This run uses the ASAP7 PDK with modified .lib files. The gates' delay, capacitance and power values were changed, so the results differ from those of the original ASAP7. The other PDK files (.lef, .gds, wire RC) are unchanged.

### src/rtl/uart_num_rx_pkg.sv
// uart_num_rx_pkg: shared types and constants for the multi-number UART receiver
// Optional UART_NUM_RX_PARITY_EN adds the PARITY byte state.
package uart_num_rx_pkg;
  typedef logic signed [15:0] num;
  localparam logic UART_IDLE = 1'b1;
  localparam int DEF_CLKS_PER_BIT = 868;
  typedef enum logic [2:0] {
    S_IDLE,
    S_START,
    S_DATA,
`ifdef UART_NUM_RX_PARITY_EN
    S_PARITY,
`endif
    S_STOP,
    S_WAIT_HIGH
  } state_e;
endpackage

### src/rtl/uart_num_rx_if.sv
// uart_num_rx_if: received-vector bus from uart_num_rx to the vector consumer
interface uart_num_rx_if import uart_num_rx_pkg::*; #(parameter int N_NUMS = 5) ();
  num [N_NUMS-1:0] rx_nums;
  logic rx_available;
  logic frame_error;
  logic busy;
  modport master(output rx_nums, rx_available, frame_error, busy);
  modport slave(input rx_nums, rx_available, frame_error, busy);
endinterface

### src/rtl/uart_byte_rx.sv
// uart_byte_rx: synchronised 8N1 byte receiver (8E1 when UART_NUM_RX_PARITY_EN is defined)
module uart_byte_rx import uart_num_rx_pkg::*; #(
  parameter int CLKS_PER_BIT = DEF_CLKS_PER_BIT
) (
  input  logic       clk,
  input  logic       reset,
  input  logic       rx,
  output logic [7:0] byte_data,
  output logic       byte_valid,
  output logic       frame_error,
  output logic       active
);
  localparam int CW = $clog2(CLKS_PER_BIT);
  // sync[1] is the synchronised line, sync[2] its previous value for edge detection
  logic [2:0] sync;
  logic line, fall, tick;
  state_e state, state_n;
  logic [CW-1:0] cnt, cnt_n;
  logic [2:0] idx, idx_n;
  logic [7:0] sh, sh_n;
  assign line = sync[1];
  assign fall = sync[2] & ~sync[1];
  assign tick = cnt == '0;
  assign byte_data = sh;
  assign active = state != S_IDLE;
  always_ff @(posedge clk) begin
    if (reset) begin
      sync  <= {3{UART_IDLE}};
      state <= S_IDLE;
      cnt   <= '0;
      idx   <= '0;
      sh    <= '0;
    end else begin
      sync  <= {sync[1:0], rx};
      state <= state_n;
      cnt   <= cnt_n;
      idx   <= idx_n;
      sh    <= sh_n;
    end
  end
  always_comb begin
    state_n = state;
    cnt_n = tick ? CW'(CLKS_PER_BIT - 1) : cnt - 1'b1;
    idx_n = idx;
    sh_n = sh;
    byte_valid = 1'b0;
    frame_error = 1'b0;
    case (state)
      S_IDLE: begin
        cnt_n = CW'(CLKS_PER_BIT / 2);
        idx_n = '0;
        state_n = fall ? S_START : S_IDLE;
      end
      S_START: if (tick) state_n = line ? S_IDLE : S_DATA;
      S_DATA: if (tick) begin
        sh_n = {line, sh[7:1]};
        idx_n = idx + 1'b1;
`ifdef UART_NUM_RX_PARITY_EN
        state_n = idx == 3'd7 ? S_PARITY : S_DATA;
`else
        state_n = idx == 3'd7 ? S_STOP : S_DATA;
`endif
      end
`ifdef UART_NUM_RX_PARITY_EN
      // the stop bit that follows is high, so returning to IDLE cannot see a false edge
      S_PARITY: if (tick) begin
        frame_error = line != ^sh;
        state_n = frame_error ? S_IDLE : S_STOP;
      end
`endif
      S_STOP: if (tick) begin
        byte_valid = line;
        frame_error = ~line;
        state_n = line ? S_IDLE : S_WAIT_HIGH;
      end
      S_WAIT_HIGH: begin
        if (!line) cnt_n = CW'(CLKS_PER_BIT - 1);
        else if (tick) state_n = S_IDLE;
      end
      default: state_n = S_IDLE;
    endcase
  end
endmodule

### src/rtl/uart_num_rx.sv
// uart_num_rx: assembles UART bytes into a vector of signed 16-bit nums (MSB byte first)
// Optional UART_NUM_RX_PARITY_EN selects 8E1 framing in the byte receiver.
module uart_num_rx import uart_num_rx_pkg::*; #(
  parameter int N_NUMS       = 5,
  parameter int CLKS_PER_BIT = DEF_CLKS_PER_BIT,
  parameter int TIMEOUT_BITS = 20
) (
  input logic clk,
  input logic reset,
  input logic rx,
  uart_num_rx_if.master bus
);
  localparam int BW = $clog2(2 * N_NUMS);
  localparam int NW = $clog2(N_NUMS);
  localparam int TO = TIMEOUT_BITS * CLKS_PER_BIT;
  localparam int TW = $clog2(TO + 1);
  logic [7:0] byte_data;
  logic byte_valid, byte_fe, active, last, timeout;
  logic [BW-1:0] byte_cnt;
  logic [NW-1:0] num_idx;
  logic [TW-1:0] idle_cnt;
  num [N_NUMS-1:0] stage, stage_n;
  uart_byte_rx #(.CLKS_PER_BIT(CLKS_PER_BIT)) u_byte (
    .clk(clk), .reset(reset), .rx(rx),
    .byte_data(byte_data), .byte_valid(byte_valid),
    .frame_error(byte_fe), .active(active)
  );
  assign num_idx = NW'(byte_cnt >> 1);
  assign last = byte_cnt == BW'(2 * N_NUMS - 1);
  assign timeout = idle_cnt == TW'(TO - 1);
  assign bus.busy = active | (byte_cnt != '0);
  always_comb begin
    stage_n = stage;
    if (byte_valid)
      stage_n[num_idx] = byte_cnt[0] ? {stage[num_idx][15:8], byte_data} : {byte_data, stage[num_idx][7:0]};
  end
  // rx_nums only moves as a whole when the final byte lands, so consumers never see partial data
  always_ff @(posedge clk) begin
    if (reset) begin
      bus.rx_nums      <= '0;
      bus.rx_available <= 1'b0;
      bus.frame_error  <= 1'b0;
      stage            <= '0;
      byte_cnt         <= '0;
      idle_cnt         <= '0;
    end else begin
      bus.rx_available <= byte_valid & last;
      bus.frame_error  <= byte_fe;
      stage            <= stage_n;
      idle_cnt         <= (active || byte_cnt == '0) ? '0 : idle_cnt + 1'b1;
      if (byte_fe || timeout) byte_cnt <= '0;
      else if (byte_valid) byte_cnt <= last ? '0 : byte_cnt + 1'b1;
      if (byte_valid && last) bus.rx_nums <= stage_n;
    end
  end
endmodule

### src/flat_wrapper.sv
// flat-port wrapper written by rule: the top's interface ports become plain ports
module uart_num_rx_flat import uart_num_rx_pkg::*;
#(
  parameter int N_NUMS       = 5,
  parameter int CLKS_PER_BIT = DEF_CLKS_PER_BIT,
  parameter int TIMEOUT_BITS = 20
)
  (clk, reset, rx, bus_rx_nums, bus_rx_available, bus_frame_error, bus_busy);
  uart_num_rx_if #(.N_NUMS(N_NUMS)) bus_i ();
  input logic clk;
  input logic reset;
  input logic rx;
  output wire logic [$bits(bus_i.rx_nums)-1:0] bus_rx_nums;
  output wire logic [$bits(bus_i.rx_available)-1:0] bus_rx_available;
  output wire logic [$bits(bus_i.frame_error)-1:0] bus_frame_error;
  output wire logic [$bits(bus_i.busy)-1:0] bus_busy;
  assign bus_rx_nums = bus_i.rx_nums;
  assign bus_rx_available = bus_i.rx_available;
  assign bus_frame_error = bus_i.frame_error;
  assign bus_busy = bus_i.busy;
  uart_num_rx #(.N_NUMS(N_NUMS), .CLKS_PER_BIT(CLKS_PER_BIT), .TIMEOUT_BITS(TIMEOUT_BITS)) u_core (.clk(clk), .reset(reset), .rx(rx), .bus(bus_i));
endmodule
### config.mk
export PLATFORM = asap7
export DESIGN_NAME = uart_num_rx_flat
export DESIGN_NICKNAME = d
export VERILOG_FILES = /design/src/rtl/uart_num_rx_pkg.sv /design/src/rtl/uart_num_rx_if.sv /design/src/rtl/uart_byte_rx.sv /design/src/rtl/uart_num_rx.sv /design/src/flat_wrapper.sv
export SDC_FILE = /design/constraint.sdc
export NUM_CORES = 1
export LEC_CHECK = 0
export BUFFER_PORTS_ARGS = -buffer_cell BUFx3_ASAP7_75t_R
export CORE_ASPECT_RATIO = 0.9
export CORE_MARGIN = 1.2
export CORE_UTILIZATION = 54
export CORNER = TC
export CTS_BUF_LIST = BUFx4_ASAP7_75t_R
export DETAILED_ROUTE_END_ITERATION = 8
export PLACE_DENSITY_LB_ADDON = 0.05
export SLEW_MARGIN = 5
export SYNTH_ARGS = -nofsm -noshare
export SYNTH_HDL_FRONTEND = slang
export SYNTH_SLANG_ARGS = --single-unit
export TC_NLDM_LIB_FILES = /design/modified/asap7sc7p5t_AO_RVT_TT_nldm_211120.lib /design/modified/asap7sc7p5t_INVBUF_RVT_TT_nldm_220122.lib /design/modified/asap7sc7p5t_OA_RVT_TT_nldm_211120.lib /design/modified/asap7sc7p5t_SIMPLE_RVT_TT_nldm_211120.lib /design/modified/asap7sc7p5t_SEQ_RVT_TT_nldm_220123.lib
### constraint.sdc
# times in ps, capacitances in fF
create_clock -name clk -period 290 [get_ports clk]
set_clock_uncertainty 15 [all_clocks]
set_input_delay 29 -clock clk [delete_from_list [all_inputs] [get_ports clk]]
set_output_delay 29 -clock clk [all_outputs]
set_load 0.5 [all_outputs]
### asap7_excerpts/config.mk
# From asap7/config.mk (excerpt)
# A value set with ?= is a default, which the design's own settings replace.
export DONT_USE_CELLS          = *x1p*_ASAP7* *xp*_ASAP7*
export DONT_USE_CELLS          += SDF* ICG*
export IO_PLACER_H             ?= M4
export IO_PLACER_V             ?= M5
export PLACE_DENSITY ?= 0.60
export MIN_ROUTING_LAYER       ?= M2
export MIN_CLK_ROUTING_LAYER   ?= M4
export MAX_ROUTING_LAYER       ?= M7
### asap7_excerpts/tech.lef
# From asap7/lef/asap7_tech_1x_201209.lef (excerpt)
LAYER M2
  TYPE ROUTING ;
  DIRECTION HORIZONTAL ;
  WIDTH 0.018 ;
  PITCH 0.045 0.036 ;
END M2
LAYER M3
  TYPE ROUTING ;
  DIRECTION VERTICAL ;
  PITCH 0.036 ;
  WIDTH 0.018 ;
END M3
LAYER M4
  TYPE ROUTING ;
  DIRECTION HORIZONTAL ;
  PITCH 0.048 ;
  WIDTH 0.024 ;
END M4
LAYER M5
  TYPE ROUTING ;
  DIRECTION VERTICAL ;
  PITCH 0.048 ;
  WIDTH 0.024 ;
END M5
LAYER M6
  TYPE ROUTING ;
  DIRECTION HORIZONTAL ;
  PITCH 0.064 ;
  WIDTH 0.032 ;
END M6
LAYER M7
  TYPE ROUTING ;
  DIRECTION VERTICAL ;
  PITCH 0.064 ;
  WIDTH 0.032 ;
  TYPE ROUTING ;
  DIRECTION VERTICAL ;
END M7
# From asap7/lef/asap7sc7p5t_28_R_1x_220121a.lef (excerpt)
SITE asap7sc7p5t
  CLASS CORE ;
  SIZE 0.054 BY 0.270 ;
END asap7sc7p5t
### asap7_excerpts/setRC.tcl
# From asap7/setRC.tcl (excerpt)
# Resistance in kohm and capacitance in fF, per um of wire. Final timing uses extracted values instead.
set_layer_rc -layer M2 -resistance 4.62311E-02 -capacitance 1.84542E-01
set_layer_rc -layer M3 -resistance 3.63251E-02 -capacitance 1.53955E-01
set_layer_rc -layer M4 -resistance 2.03083E-02 -capacitance 1.89434E-01
set_layer_rc -layer M5 -resistance 1.93005E-02 -capacitance 1.71593E-01
set_layer_rc -layer M6 -resistance 1.18619E-02 -capacitance 1.76146E-01
set_layer_rc -layer M7 -resistance 1.25311E-02 -capacitance 1.47030E-01
set_wire_rc -signal -resistance 3.23151E-02 -capacitance 1.73323E-01
set_wire_rc -clock -resistance 5.13971E-02 -capacitance 1.44549E-01
### asap7_excerpts/modified/cells.lib
/* modified .lib (not the original values) */
/* Excerpt of the modified library that the flow read. Cells: for some kinds of gate, the type with
   the most total area after synthesis of run 1. Some cells of the worst setup path after synthesis
   of run 1 are included. Delay tables are given for some arcs of that path, cut to the rows and
   columns near its slews and loads. Where several tables fit an arc's edges, the slowest sets its
   delay; tables that set no delay on this path are left out. The other tables are samples, cut to
   their first index points. Units and nominal conditions, the same in each file, are given once.
   Everything else is left out. */
/* /design/modified/asap7sc7p5t_AO_RVT_TT_nldm_211120.lib (modified) */
library (asap7sc7p5t_AO_RVT_TT_nldm_211120) {
  delay_model : table_lookup;
  capacitive_load_unit (1,ff);
  leakage_power_unit : "1pW";
  time_unit : "1ps";
  voltage_unit : "1V";
  nom_voltage : 0.7;
  lu_table_template (delay_template_7x7_x1) {
    variable_1 : input_net_transition;
    variable_2 : total_output_net_capacitance;
  }
  cell (AO21x1_ASAP7_75t_R) {
    area : 0.08748;
    leakage_power () {
      value : 303.332;
    }
    pin (Y) {
      direction : output;
      function : "(A1 * A2) + (B)";
      timing () {
        related_pin : "A1";
        timing_sense : positive_unate;
        timing_type : combinational;
        cell_rise (delay_template_7x7_x1) {
          index_1 ("5, 10, 20");
          index_2 ("0.72, 1.44");
          values ( \
            "12.9579, 15.5013", \
            "13.819, 16.361", \
            "15.4005, 17.9453" \
          );
        }
      }
    }
    pin (A1) {
      direction : input;
      capacitance : 0.44482;
    }
    pin (A2) {
      direction : input;
      capacitance : 0.456016;
    }
    pin (B) {
      direction : input;
      capacitance : 0.45659;
    }
  }
}
/* /design/modified/asap7sc7p5t_INVBUF_RVT_TT_nldm_220122.lib (modified) */
library (asap7sc7p5t_INVBUF_RVT_TT_nldm_211120) {
  lu_table_template (delay_template_7x7_x1) {
    variable_1 : input_net_transition;
    variable_2 : total_output_net_capacitance;
  }
  power_lut_template (power_template_7x7_x1) {
    variable_1 : input_transition_time;
    variable_2 : total_output_net_capacitance;
  }
  cell (BUFx2_ASAP7_75t_R) {
    area : 0.0729;
    leakage_power () {
      value : 346.522;
    }
    pin (Y) {
      direction : output;
      function : "A";
      internal_power () {
        related_pin : "A";
        rise_power (power_template_7x7_x1) {
          index_1 ("5, 10");
          index_2 ("1.44, 2.88");
          values ( \
            "0.194648, 0.203956", \
            "0.190566, 0.199101" \
          );
        }
      }
    }
    pin (A) {
      direction : input;
      capacitance : 0.518251;
    }
  }
  cell (BUFx3_ASAP7_75t_R) {
    area : 0.08748;
    pin (Y) {
      direction : output;
      function : "A";
      timing () {
        related_pin : "A";
        timing_sense : positive_unate;
        timing_type : combinational;
        cell_rise (delay_template_7x7_x1) {
          index_1 ("5, 10, 20, 40");
          index_2 ("1.44, 2.88");
          values ( \
            "12.5754, 14.5493", \
            "14.0286, 15.9925", \
            "16.7274, 18.6719", \
            "21.0142, 23.0166" \
          );
        }
      }
    }
    pin (A) {
      direction : input;
      capacitance : 0.610702;
    }
  }
  cell (INVx1_ASAP7_75t_R) {
    area : 0.04374;
    leakage_power () {
      value : 82.3657;
    }
    pin (Y) {
      direction : output;
      function : "!A";
      timing () {
        related_pin : "A";
        timing_sense : negative_unate;
        timing_type : combinational;
        cell_rise (delay_template_7x7_x1) {
          index_1 ("5, 10");
          index_2 ("0.72, 1.44, 2.88");
          values ( \
            "6.97622, 9.93966, 15.7313", \
            "8.78635, 11.7321, 17.486" \
          );
        }
      }
    }
    pin (A) {
      direction : input;
      capacitance : 0.440149;
    }
  }
}
/* /design/modified/asap7sc7p5t_OA_RVT_TT_nldm_211120.lib (modified) */
library (asap7sc7p5t_OA_RVT_TT_nldm_211120) {
  lu_table_template (delay_template_7x7_x1) {
    variable_1 : input_net_transition;
    variable_2 : total_output_net_capacitance;
  }
  power_lut_template (power_template_7x7_x1) {
    variable_1 : input_transition_time;
    variable_2 : total_output_net_capacitance;
  }
  cell (OA21x2_ASAP7_75t_R) {
    area : 0.10206;
    leakage_power () {
      value : 437.442;
    }
    pin (Y) {
      direction : output;
      function : "(A1 * B) + (A2 * B)";
      timing () {
        related_pin : "A2";
        timing_sense : positive_unate;
        timing_type : combinational;
        cell_rise (delay_template_7x7_x1) {
          index_1 ("5, 10");
          index_2 ("1.44, 2.88, 5.76");
          values ( \
            "24.9962, 29.4768, 37.2395", \
            "26.7899, 31.2719, 39.0311" \
          );
        }
      }
      timing () {
        related_pin : "B";
        timing_sense : positive_unate;
        timing_type : combinational;
        when : "(A1 * !A2)";
        cell_rise (delay_template_7x7_x1) {
          index_1 ("5, 10");
          index_2 ("1.44, 2.88");
          values ( \
            "26.5872, 31.074", \
            "27.9912, 32.4759" \
          );
        }
      }
      internal_power () {
        related_pin : "B";
        when : "(!A1 * A2)";
        rise_power (power_template_7x7_x1) {
          index_1 ("5, 10, 20");
          index_2 ("1.44, 2.88");
          values ( \
            "0.264313, 0.277086", \
            "0.258678, 0.271066", \
            "0.252311, 0.258045" \
          );
        }
      }
    }
    pin (A1) {
      direction : input;
      capacitance : 0.388279;
    }
    pin (A2) {
      direction : input;
      capacitance : 0.409424;
    }
    pin (B) {
      direction : input;
      capacitance : 0.400858;
    }
  }
}
/* /design/modified/asap7sc7p5t_SIMPLE_RVT_TT_nldm_211120.lib (modified) */
library (asap7sc7p5t_SIMPLE_RVT_TT_nldm_211120) {
  lu_table_template (delay_template_7x7_x1) {
    variable_1 : input_net_transition;
    variable_2 : total_output_net_capacitance;
  }
  cell (AND3x1_ASAP7_75t_R) {
    area : 0.08748;
    leakage_power () {
      value : 196.482;
    }
    pin (Y) {
      direction : output;
      function : "(A * B * C)";
    }
    pin (A) {
      direction : input;
      capacitance : 0.501292;
    }
    pin (B) {
      direction : input;
      capacitance : 0.470063;
    }
    pin (C) {
      direction : input;
      capacitance : 0.469446;
    }
  }
  cell (AND5x2_ASAP7_75t_R) {
    area : 0.2916;
    pin (Y) {
      direction : output;
      function : "(A * B * C * D * E)";
      timing () {
        related_pin : "E";
        timing_sense : positive_unate;
        timing_type : combinational;
        cell_rise (delay_template_7x7_x1) {
          index_1 ("20, 40");
          index_2 ("5.76, 11.52, 23.04");
          values ( \
            "48.4921, 60.5676, 82.4302", \
            "51.2741, 63.3424, 85.2013" \
          );
        }
      }
    }
    pin (A) {
      direction : input;
      capacitance : 0.847803;
    }
    pin (B) {
      direction : input;
      capacitance : 0.806625;
    }
    pin (C) {
      direction : input;
      capacitance : 0.831145;
    }
    pin (D) {
      direction : input;
      capacitance : 0.805475;
    }
    pin (E) {
      direction : input;
      capacitance : 0.794694;
    }
  }
  cell (NAND2x1_ASAP7_75t_R) {
    area : 0.08748;
    leakage_power () {
      value : 133.204;
    }
    pin (Y) {
      direction : output;
      function : "(!A) + (!B)";
      timing () {
        related_pin : "A";
        timing_sense : negative_unate;
        timing_type : combinational;
        cell_rise (delay_template_7x7_x1) {
          index_1 ("5, 10");
          index_2 ("0.72, 1.44");
          values ( \
            "7.47151, 9.60574", \
            "8.7066, 10.9109" \
          );
        }
      }
    }
    pin (A) {
      direction : input;
      capacitance : 0.851557;
    }
    pin (B) {
      direction : input;
      capacitance : 0.851685;
    }
  }
  cell (NOR2x1_ASAP7_75t_R) {
    area : 0.08748;
    leakage_power () {
      value : 121.453;
    }
    pin (Y) {
      direction : output;
      function : "(!A * !B)";
      timing () {
        related_pin : "A";
        timing_sense : negative_unate;
        timing_type : combinational;
        cell_rise (delay_template_7x7_x1) {
          index_1 ("5, 10, 20");
          index_2 ("0.72, 1.44");
          values ( \
            "8.07165, 10.5117", \
            "9.37932, 11.8386", \
            "11.4555, 14.1921" \
          );
        }
      }
    }
    pin (A) {
      direction : input;
      capacitance : 0.951292;
    }
    pin (B) {
      direction : input;
      capacitance : 0.966321;
    }
  }
  cell (OR5x1_ASAP7_75t_R) {
    area : 0.11664;
    leakage_power () {
      value : 136.743;
    }
    pin (Y) {
      direction : output;
      function : "(A) + (B) + (C) + (D) + (E)";
      timing () {
        related_pin : "A";
        timing_sense : positive_unate;
        timing_type : combinational;
        cell_rise (delay_template_7x7_x1) {
          index_1 ("5, 10");
          index_2 ("0.72, 1.44");
          values ( \
            "15.7142, 18.7891", \
            "17.3593, 20.4098" \
          );
        }
      }
    }
    pin (A) {
      direction : input;
      capacitance : 0.516661;
    }
    pin (B) {
      direction : input;
      capacitance : 0.469667;
    }
    pin (C) {
      direction : input;
      capacitance : 0.468006;
    }
    pin (D) {
      direction : input;
      capacitance : 0.468636;
    }
    pin (E) {
      direction : input;
      capacitance : 0.505944;
    }
  }
  cell (XNOR2x2_ASAP7_75t_R) {
    area : 0.16038;
    leakage_power () {
      value : 350.075;
    }
    pin (Y) {
      direction : output;
      function : "(A * B) + (!A * !B)";
      timing () {
        related_pin : "A";
        timing_sense : positive_unate;
        timing_type : combinational;
        when : "B";
        cell_rise (delay_template_7x7_x1) {
          index_1 ("5, 10, 20");
          index_2 ("1.44, 2.88");
          values ( \
            "20.1097, 23.5035", \
            "21.17, 24.5633", \
            "23.2345, 26.6166" \
          );
        }
      }
    }
    pin (A) {
      direction : input;
      capacitance : 0.836483;
    }
    pin (B) {
      direction : input;
      capacitance : 0.808699;
    }
  }
}
/* /design/modified/asap7sc7p5t_SEQ_RVT_TT_nldm_220123.lib (modified) */
library (asap7sc7p5t_SEQ_RVT_TT_nldm_220123) {
  lu_table_template (delay_template_7x7) {
    variable_1 : input_net_transition;
    variable_2 : total_output_net_capacitance;
  }
  power_lut_template (passive_power_template_7x1) {
    variable_1 : input_transition_time;
  }
  cell (DFFHQNx1_ASAP7_75t_R) {
    area : 0.2916;
    leakage_power () {
      value : 365.282;
    }
    pin (QN) {
      direction : output;
      function : "IQN";
      timing () {
        related_pin : "CLK";
        timing_sense : non_unate;
        timing_type : rising_edge;
        cell_rise (delay_template_7x7) {
          index_1 ("5, 10");
          index_2 ("1.44, 2.88, 5.76");
          values ( \
            "44.5123, 51.3376, 62.7821", \
            "46.0011, 52.8279, 64.2709" \
          );
        }
      }
    }
    pin (CLK) {
      direction : input;
      capacitance : 0.32282;
      internal_power () {
        when : "(!D * !QN)";
        fall_power (passive_power_template_7x1) {
          index_1 ("5, 10");
          values ( \
            "0.602529, 0.598925" \
          );
        }
      }
    }
    pin (D) {
      direction : input;
      capacitance : 0.379999;
    }
    ff (IQN,IQNN) {
      clocked_on : "CLK";
      next_state : "!D";
    }
  }
}
# results with the modified .lib
## Cells and area after synthesis of run 1, for the excerpt's cell types

Instances and area:

| cell | number | area (um2) |
|---|---|---|
| DFFHQNx1 | 208 | 60.653 |
| OA21x2 | 213 | 21.739 |
| BUFx2 | 174 | 12.685 |
| AND3x1 | 99 | 8.661 |
| NAND2x1 | 81 | 7.086 |
| NOR2x1 | 72 | 6.299 |
| BUFx3 | 63 | 5.511 |
| INVx1 | 111 | 4.855 |
| OR5x1 | 15 | 1.750 |
| AO21x1 | 14 | 1.225 |
| XNOR2x2 | 6 | 0.962 |
| AND5x2 | 1 | 0.292 |
| types not in the excerpt (23) | 251 | 25.573 |
| total | 1308 | 157.289 |

## Cell delays on the worst setup path before layout of run 1

OpenSTA, ideal clock, no wires.

- Path kind: reg2reg
- Launch clock arrival: 0.0 ps

Arcs:

| cell | pins | edges | input transition (ps) | fanout | load (fF) | arc delay (ps) |
|---|---|---|---|---|---|---|
| DFFHQNx1 | CLK -> QN | rise -> rise | 0.0 | 4 | 2.21 | 46.7 |
| AND4x2 | C -> Y | rise -> rise | 27.0 | 4 | 2.55 | 39.7 |
| AND5x2 | E -> Y | rise -> rise | 20.3 | 7 | 3.59 | 44.0 |
| AND4x2 | C -> Y | rise -> rise | 23.9 | 2 | 1.68 | 36.6 |
| BUFx6f | A -> Y | rise -> rise | 16.5 | 10 | 7.87 | 18.5 |
| BUFx6f | A -> Y | rise -> rise | 13.0 | 10 | 4.09 | 15.1 |
| OA21x2 | A2 -> Y | rise -> rise | 8.5 | 1 | 0.40 | 23.0 |
| OA21x2 | B -> Y | rise -> rise | 9.6 | 1 | 0.61 | 25.3 |
| BUFx3 | A -> Y | rise -> rise | 10.7 | 1 | 0.38 | 12.8 |

- Arrival: 261.7 ps
- Data required time: 265.6 ps
- Slack: 3.9 ps

# results with the modified .lib
==> metrics, run 1 <==
outcome=finished clean; Main synth FF type=DFFHQNx1; crit-path leading delay family=simple AND/OR/NAND/NOR gates; Final Max Slew Viols=0; yosys warns=1; Power Density=9440 nW/um^2; DRT iter0 DRCs=335; GR Overflow Total=0; I/O pin cnt=86; worst path arrival time=331 ps; Leak Pwr=384 nW; unrepaired setup endpoints after global routing=true; Syn Std Cell Area=157 sq um; startpoint types=flop; port bufs=85; Die H=18.6 um; Antenna Nets Post-Route=0; ys async rst share=0; Synth top area share=0.386; Fin Setup TNS=0 ps; core region area=286 sq um; WL M3=1.52 mm; Chip Width=20.4 um; wire length per cell=2.41 um; Die ar.=379 sq um; top post-synthesis cells by area=DFFHQNx1, OA21x2, BUFx2; Reg clk slew, reported paths=13 ps; Mapped Cells=1308; CTS tree=built; largest net degree at the start of global routing=73; synthesized area per cell=0.120 sq um; Critical Path RT=333 ps; Internal=1.26 mW; clock tree root buffer cell=BUFx4; wire length on M4=333 um; H-tree Lvls=2; worst-margin pin slew=145 ps; worst-skew pair later-pin latency=73 ps; diodes inserted=0; Commonest cells post-synth=OA21x2, DFFHQNx1, BUFx2; routed wire length=3.36 mm; GRT Util Overall=0.105; clock power share=0.380; Slowest cell on crit path=DFFHQNx1; drt drc=0; CP peak stage delay=47 ps; sequential element share of the synthesized area=0.386; ratio of cells with drive above 1 in the final layout=0.480; crit path capture type=flop; fin nets=1259; Synth cell types=35; gp weighted congestion=0.607; Setup Viol. Count Final=0; FMAX=3470 MHz; CP cell instances=AND4x2 > AND5x2 > AND4x2 > BUFx12f > OA21x2 > OA21x2; vias in the first global route=9216; Syn Nets=1311; sw frac=0.175; Pwr Total=1.53 mW; Worst Hold Class=in -> reg; FF+latch count, synth=208; worst path bufs/invs=1; Num CTS Buffers=34; Net Sw Power=0.266 mW; final instance area=162 sq um; FP Rows=59; Worst VDD drop=0.00243 V; first-pass GRT wire length=5.07 mm; Tcrit/Tclk final=0.993; Top Layer Used=M5; Synth-to-Final Area Change=2.74%; count leader, synth=OA21x2; wire length on M2=1.43 mm; minimum clock period=288 ps; Placed Area=155 sq um; Slew HR=0.548; final hold violation count=0; Comb power frac=0.028; number of max-cap violations=0; CTS sink cnt=208; CTS max path bufs=3; Initial Utilization=0.551; DP HPWL=2.36 mm; detailed-router iteration count before antenna repair=6; largest area contributor in the netlist=DFFHQNx1; post-layout util=0.566; detailed-route via count=10491; kind of critical path=reg -> reg; Worst Path Max Fanout=31; Sequential Power Share=0.592; worst hold margin=4.83 ps; vias per inst=7.52
power groups by stage:
| stage | clock, mW | sequential, mW | combinational [mW] |
|---|---|---|---|
| after floorplan | 0 | 0.929 | 0.0331 |
| after global placement | 0 | 0.929 | 0.0407 |
| after detailed placement | 0 | 0.929 | 0.0406 |
| after CTS | 0.585 | 0.903 | 0.0427 |
| after global routing | 0.614 | 0.902 | 0.0451 |
| final | 0.579 | 0.904 | 0.0430 |
state kept, by name, summed over array words and instances, names as in the netlist:
signal                   count
u_core.u_byte.state          3
u_core.bus.frame_error       1
u_core.byte_cnt              4
u_core.idle_cnt             15
u_core.u_byte.cnt           10
u_core.u_byte.byte_data      8
u_core.stage                80
u_core.u_byte.sync           3
u_core.bus.rx_nums          80
u_core.bus.rx_available      1
u_core.u_byte.idx            3
stage by stage:
stage          std cells  setup slack [ps]
2_1_floorplan       1308              3.90
4_1_cts             1394              3.35
3_3_place_gp        1328             0.485
6_report            1396              2.15
5_1_grt             1396            -0.212
3_5_place_dp        1328              2.98
layer usage:
layer / GRT usage / vias up
M2: 0.269 / 5706
M6: 0 / 0
M3: 0.193 / 608
M7: 0 / -
M4: 0.0281 / 102
M5: 0.0217 / 0
M1: - / 4075
worst paths after layout:
check / start / endpoint / slack [ps] / cells past startpoint
setup / recovery: u_core.u_byte.cnt[9]$_SDFF_PP0_ / u_core.bus.rx_nums[44]$_SDFFE_PP0P_ / 2 / 6
hold / removal: rx / u_core.u_byte.sync[0]$_SDFF_PP1_ / 5 / 5
setup reg to reg: u_core.u_byte.cnt[9]$_SDFF_PP0_ / u_core.bus.rx_nums[44]$_SDFFE_PP0P_ / 2 / 6
hold reg to reg: u_core.u_byte.sync[0]$_SDFF_PP1_ / u_core.u_byte.sync[1]$_SDFF_PP1_ / 22 / 1
area by class of cell:
| cell class | count | area (sq um) |
|---|---|---|
| flip-flops and latches | 208 | 60.7 |
| repair buffers | 164 | 15.5 |
| multi-input cells | 684 | 68.7 |
| inverters | 164 | 8.00 |
| clock buffers | 47 | 4.80 |
| fillers | 1582 | 124 |
| clock inverters | 11 | 0.554 |
| well taps | 118 | 3.44 |
what timing repair did:
item / 4_1_cts / 5_1_grt
gates resized for setup: 0 / 7
endpoints found under the hold margin: 12 / 0
setup endpoints to repair: 0 / 83
setup buffers: 0 / 2
hold buffers: 8 / 0
cells by family (layout without fill, tap and decap cells):
kind of cell           after synthesis  in the layout  synth area share
flip-flops                         208            208             0.386
AO/OA/AOI/OAI                      323            323             0.220
AND/OR/NAND/NOR                    350            350             0.204
XOR/XNOR                            11             11            0.0112
buffers and inverters              416            386             0.180
tightest hold or removal path, cell delays in order:
cell	delay, ps
BUFx2	12
BUFx3	12
BUFx2	13
OR2x2	19
BUFx2	14
layout by cell type (no fill, tap or decap), drive strengths merged:
master	synthesis	routed
AO211	1	1
OA33	1	1
XOR2	5	5
AO222	2	2
OR3	9	9
AO221	1	1
AND3	99	99
AND4	28	28
OR5	15	15
OA21	213	213
AO21	14	14
AO22	1	1
AO32	1	1
OAI21	5	5
AOI21	6	6
BUF	252	211
OR4	6	6
INV	164	175
NOR2	72	72
AND5	4	4
AND2	24	24
OR2	10	10
XNOR2	6	6
OA211	77	77
AOI211	1	1
NAND2	81	81
DFFHQN	208	208
NOR3	2	2
Power figures use the tool's default switching activity.
==> run 2: changes to the inputs <==
--- a/config.mk
+++ b/config.mk
@@ -9,3 +9,2 @@
 export CORE_ASPECT_RATIO = 0.9
-export CORE_MARGIN = 1.2
 export CORE_UTILIZATION = 54
--- a/constraint.sdc
+++ b/constraint.sdc
@@ -5,2 +5,2 @@
 set_output_delay 29 -clock clk [all_outputs]
-set_load 0.5 [all_outputs]
+set_load 1 [all_outputs]
# results with the modified .lib
==> metrics, run 2 (synthesized netlist as in run 1, its figures left out) <==
Slew HR=0.537; Setup Viol. Count Final=0; GR Overflow Total=0; Worst Path Max Fanout=31; unrepaired setup endpoints after global routing=true; Pwr Total=1.45 mW; detailed-router iteration count before antenna repair=4; vias in the first global route=9197; gp weighted congestion=0.584; gr busiest metal=M2; drt drc=0; startpoint types=flop; worst-skew pair later-pin latency=76 ps; worst-margin pin slew=148 ps; GR Layer Usage M4=0.0245; Synth-to-Final Area Change=2.60%; Worst Hold Class=in -> reg; FMAX=3480 MHz; Placed Area=155 sq um; Final Max Slew Viols=0; final hold violation count=0; worst hold margin=5.84 ps; Power Density=8990 nW/um^2; Num CTS Buffers=31; ratio of cells with drive above 1 in the final layout=0.479; CTS sink cnt=208; clock tree root buffer cell=BUFx4; core region area=286 sq um; final instance area=161 sq um; outcome=finished clean; r2r setup slk=2 ps; kind of critical path=reg -> reg; non-filler cells, final=1401; leading cell type in the layout, fill and taps excluded=OA21x2; number of max-cap violations=0; Tcrit/Tclk final=0.992; Antenna Nets Post-Route=0; DP HPWL=2.31 mm; CTS tree=built; cells on worst reg2reg path=6; diodes inserted=0; GRT Util Overall=0.106; Reg clk slew, reported paths=13 ps; RR Startpoint=u_core.u_byte.cnt[7]$_SDFF_PP0_; Hold Path End=u_core.u_byte.cnt[5]$_SDFF_PP0_; crit path capture type=flop; Fin Setup TNS=0 ps; M3 Use GR=0.207; Critical Path RT=338 ps; first-pass GRT wire length=4.94 mm; hold depth=6; Die ar.=364 sq um; largest net degree at the start of global routing=97; register area=60.7 sq um; biggest registers after layout=u_core.bus.rx_nums: 80 flops, u_core.stage: 80 flops, u_core.idle_cnt: 15 flops; fin nets=1267; H-tree Lvls=1; area taken by multi-input logic gates=68.5 sq um; I/O pin cnt=86; wire length per cell=2.32 um; Leak Pwr=386 nW; M2 layer usage reported by global route=0.266; Die H=18.2 um; Placed Cells incl. Taps=1333; Worst VDD drop=0.00307 V; port bufs=85; DRT iter0 DRCs=230; FP Rows=59; worst path arrival time=336 ps; routed wire length=3.26 mm; Filler cells=1581; Initial Utilization=0.551; R2R Path End=u_core.bus.rx_nums[33]$_SDFFE_PP0P_; minimum clock period=288 ps; most frequent cells in the layout=OA21x2, DFFHQNx1, BUFx3, INVx1, AND3x1; Hold Path Origin=reset; Chip Width=20.0 um; vias per inst=7.33; detailed-route via count=10267; CTS max path bufs=3
[run 2: timing repair]
action	CTS	global route
hold buffers	9	0
gates resized for setup	1	3
setup buffers	0	7
pin swaps	0	3
setup endpoints to repair	1	38
gates cloned	0	0
hold endpoints to repair	25	0
[run 2: through the flow]
| step | setup WS, ps | utilization |
|---|---|---|
| 6_report | 2.23 | 0.565 |
| 5_1_grt | -0.774 | 0.565 |
| 4_1_cts | 2.33 | 0.562 |
| 3_5_place_dp | 4.64 | 0.544 |
| 3_3_place_gp | 5.59 | 0.544 |
| 2_1_floorplan | 3.90 | - |
[run 2: final cells by class]
type,count,share of cell area
Inverter,164,0.0494
Tap cell,118,0.0213
Multi-Input combinational cell,684,0.425
Clock buffer,38,0.0240
Clock inverter,14,0.00388
Sequential cell,208,0.376
Timing Repair Buffer,175,0.101
[run 2: worst max-delay path by stage]
stage,startpoint,endpoint,slack (ps),cells past startpoint
global route,u_core.u_byte.cnt[7]$_SDFF_PP0_,u_core.bus.rx_nums[30]$_SDFFE_PP0P_,-0.8,6
floorplan,u_core.u_byte.cnt[7]$_SDFF_PP0_,u_core.bus.rx_nums[0]$_SDFFE_PP0P_,4,8
CTS,u_core.u_byte.cnt[7]$_SDFF_PP0_,u_core.bus.rx_nums[12]$_SDFFE_PP0P_,2,7
detailed placement,u_core.u_byte.cnt[7]$_SDFF_PP0_,u_core.stage[42]$_SDFF_PP0_,5,6
global placement,u_core.u_byte.cnt[7]$_SDFF_PP0_,u_core.stage[42]$_SDFF_PP0_,6,6
finish,u_core.u_byte.cnt[7]$_SDFF_PP0_,u_core.bus.rx_nums[33]$_SDFFE_PP0P_,2,6
[run 2: where the power goes]
group,switching (mW),internal [mW],total (mW)
sequential,0.00170,0.901,0.903
combinational,0.0207,0.0220,0.0429
clock,0.231,0.274,0.505
[run 2: metal layers]
layer	vias to the layer above	wire, um
M6	0	0
M4	83	248
M1	4088	-
M2	5595	1410
M7	-	0
M3	501	1520
M5	0	74
[run 2: critical path, cell delays in order, from the launching register on]
cell      delay, ps
DFFHQNx1         46
AND4x2           36
AND5x2           43
AND4x2           43
BUFx6f           22
OA21x2           35
OA21x2           26
==> run 3: changes to the inputs <==
- BUFFER_PORTS_ARGS: -buffer_cell BUFx3_ASAP7_75t_R -> default
- DONT_BUFFER_PORTS: default -> 1
# results with the modified .lib
==> metrics, run 3 (synthesized netlist as in run 1, its figures left out) <==
hold depth=6; worst-skew pair later-pin latency=72 ps; CTS max path bufs=3; gp weighted congestion=0.583; vias in the first global route=8872; CP peak stage delay=49 ps; Leak Pwr=342 nW; first-pass GRT wire length=4.95 mm; largest net degree at the start of global routing=57; Placed Cells incl. Taps=1246; R2R Path End=u_core.bus.rx_nums[14]$_SDFFE_PP0P_; CP cell instances=AND5x2 > BUFx3 > NAND2x1 > OR5x1 > BUFx10 > BUFx12f > OA21x2; cells on worst reg2reg path=7; leading cell type in the layout, fill and taps excluded=OA21x2; Final Max Slew Viols=0; Worst VDD drop=0.00284 V; sw frac=0.178; Worst Path Max Fanout=49; Sequential Power Share=0.604; routed wire length=3.35 mm; Placed Area=148 sq um; Worst Setup SP=u_core.u_byte.cnt[4]$_SDFF_PP0_; Setup Viol. Count Final=0; Die H=18.2 um; DP HPWL=2.39 mm; Internal=1.23 mW; FP Rows=59; drt drc=0; H-tree Lvls=2; Reg clk slew, reported paths=13 ps; Slowest cell on crit path=DFFHQNx1; Worst Hold Class=in -> reg; final instance area=154 sq um; outcome=finished clean; wire length per cell=2.55 um; Filler cells=1559; GR Overflow Total=0; Num CTS Buffers=34; detailed-router iteration count before antenna repair=4; Slew HR=0.656; Power Density=9690 nW/um^2; clock tree root buffer cell=BUFx4; kind of critical path=reg -> reg; post-layout util=0.541; Antenna Nets Post-Route=0; Comb power frac=0.030; GRT Util Overall=0.108; biggest registers after layout=u_core.bus.rx_nums: 80 flops, u_core.stage: 80 flops, u_core.idle_cnt: 15 flops; ratio of cells with drive above 1 in the final layout=0.442; Synth-to-Final Area Change=-1.84%; worst path arrival time=334 ps; port bufs=0; worst-margin pin slew=110 ps; Fin Setup TNS=0 ps; diodes inserted=0; number of max-cap violations=0; Critical Path End=u_core.bus.rx_nums[14]$_SDFFE_PP0P_; CTS sink cnt=208; DRT iter0 DRCs=225; Net Sw Power=0.265 mW; startpoint types=flop; Critical Path RT=340 ps; fin nets=1179; minimum clock period=284 ps; vias per inst=7.70; I/O pin cnt=86; Initial Utilization=0.551; Die ar.=364 sq um; core region area=286 sq um; FMAX=3520 MHz; Chip Width=20.0 um; clock power share=0.365; unrepaired setup endpoints after global routing=false; r2r setup slk=6 ps; RR Startpoint=u_core.u_byte.cnt[4]$_SDFF_PP0_; most frequent cells in the layout=OA21x2, DFFHQNx1, INVx1, AND3x1, NAND2x1; crit path capture type=flop; non-filler cells, final=1314; final hold violation count=0; worst hold margin=12.7 ps; CTS tree=built; Tcrit/Tclk final=0.978; detailed-route via count=10117
## run 3: cell count changes in the layout (fill, tap and decap cells not counted), sizes merged
cell,before,now
BUF,213,126
## run 3: critical path, delay by kind of cell, from the launching register on
kind | cells | cell delay, ps
DFF | 1 | 49
and+or+nand+nor | 3 | 92
AOI/OAI and AO/OA | 1 | 29
buffers and inverters | 3 | 72
## run 3: cell type report
cell class	instances	area, sq um	area share
flip-flops and latches	208	60.7	0.393
clock buffers	42	4.29	0.0278
clock inverters	14	0.671	0.00434
repair buffers	84	8.63	0.0559
well taps	118	3.44	0.0223
inverters	164	7.98	0.0517
multi-input cells	684	68.7	0.445
## run 3: worst min-delay path by stage
stage / end / from / slack, ps
2_1_floorplan: u_core.u_byte.sync[1]$_SDFF_PP1_ / u_core.u_byte.sync[0]$_SDFF_PP1_ / 21
3_3_place_gp: u_core.u_byte.cnt[1]$_SDFF_PP0_ / reset / 9
3_5_place_dp: u_core.u_byte.cnt[1]$_SDFF_PP0_ / reset / 9
4_1_cts: u_core.u_byte.sync[0]$_SDFF_PP1_ / rx / 1
5_1_grt: u_core.u_byte.cnt[8]$_SDFF_PP0_ / reset / 10
6_report: u_core.u_byte.cnt[8]$_SDFF_PP0_ / reset / 13
## run 3: power groups by stage
stage                     clock (mW)  sequential [mW]  combinational, mW
final                          0.546            0.904             0.0455
after global placement             0            0.929             0.0414
after global routing           0.584            0.902             0.0476
after detailed placement           0            0.929             0.0413
after CTS                      0.552            0.904             0.0449
after floorplan                    0            0.929             0.0331
## run 3: per-layer routing
layer	track usage	wire length, um	vias up
M7	0	0	-
M6	0	2	0
M5	0.0212	82	2
M4	0.0294	282	90
M3	0.212	1560	524
M2	0.265	1430	5588
M1	-	-	3913
## run 3: metrics by stage
| step | power [mW] | setup slack, ps |
|---|---|---|
| 2_1_floorplan | 0.962 | 3.90 |
| 3_3_place_gp | 0.970 | 6.66 |
| 3_5_place_dp | 0.970 | 6.12 |
| 4_1_cts | 1.50 | 5.65 |
| 5_1_grt | 1.53 | 1.57 |
| 6_report | 1.50 | 6.24 |
## run 3: timing repair
| item | 4_1_cts | 5_1_grt |
|---|---|---|
| gates resized for setup | 0 | 5 |
| endpoints found under the setup margin | 0 | 47 |
| setup buffers | 0 | 0 |
| hold buffers | 11 | 1 |
| hold endpoints to repair | 45 | 1 |
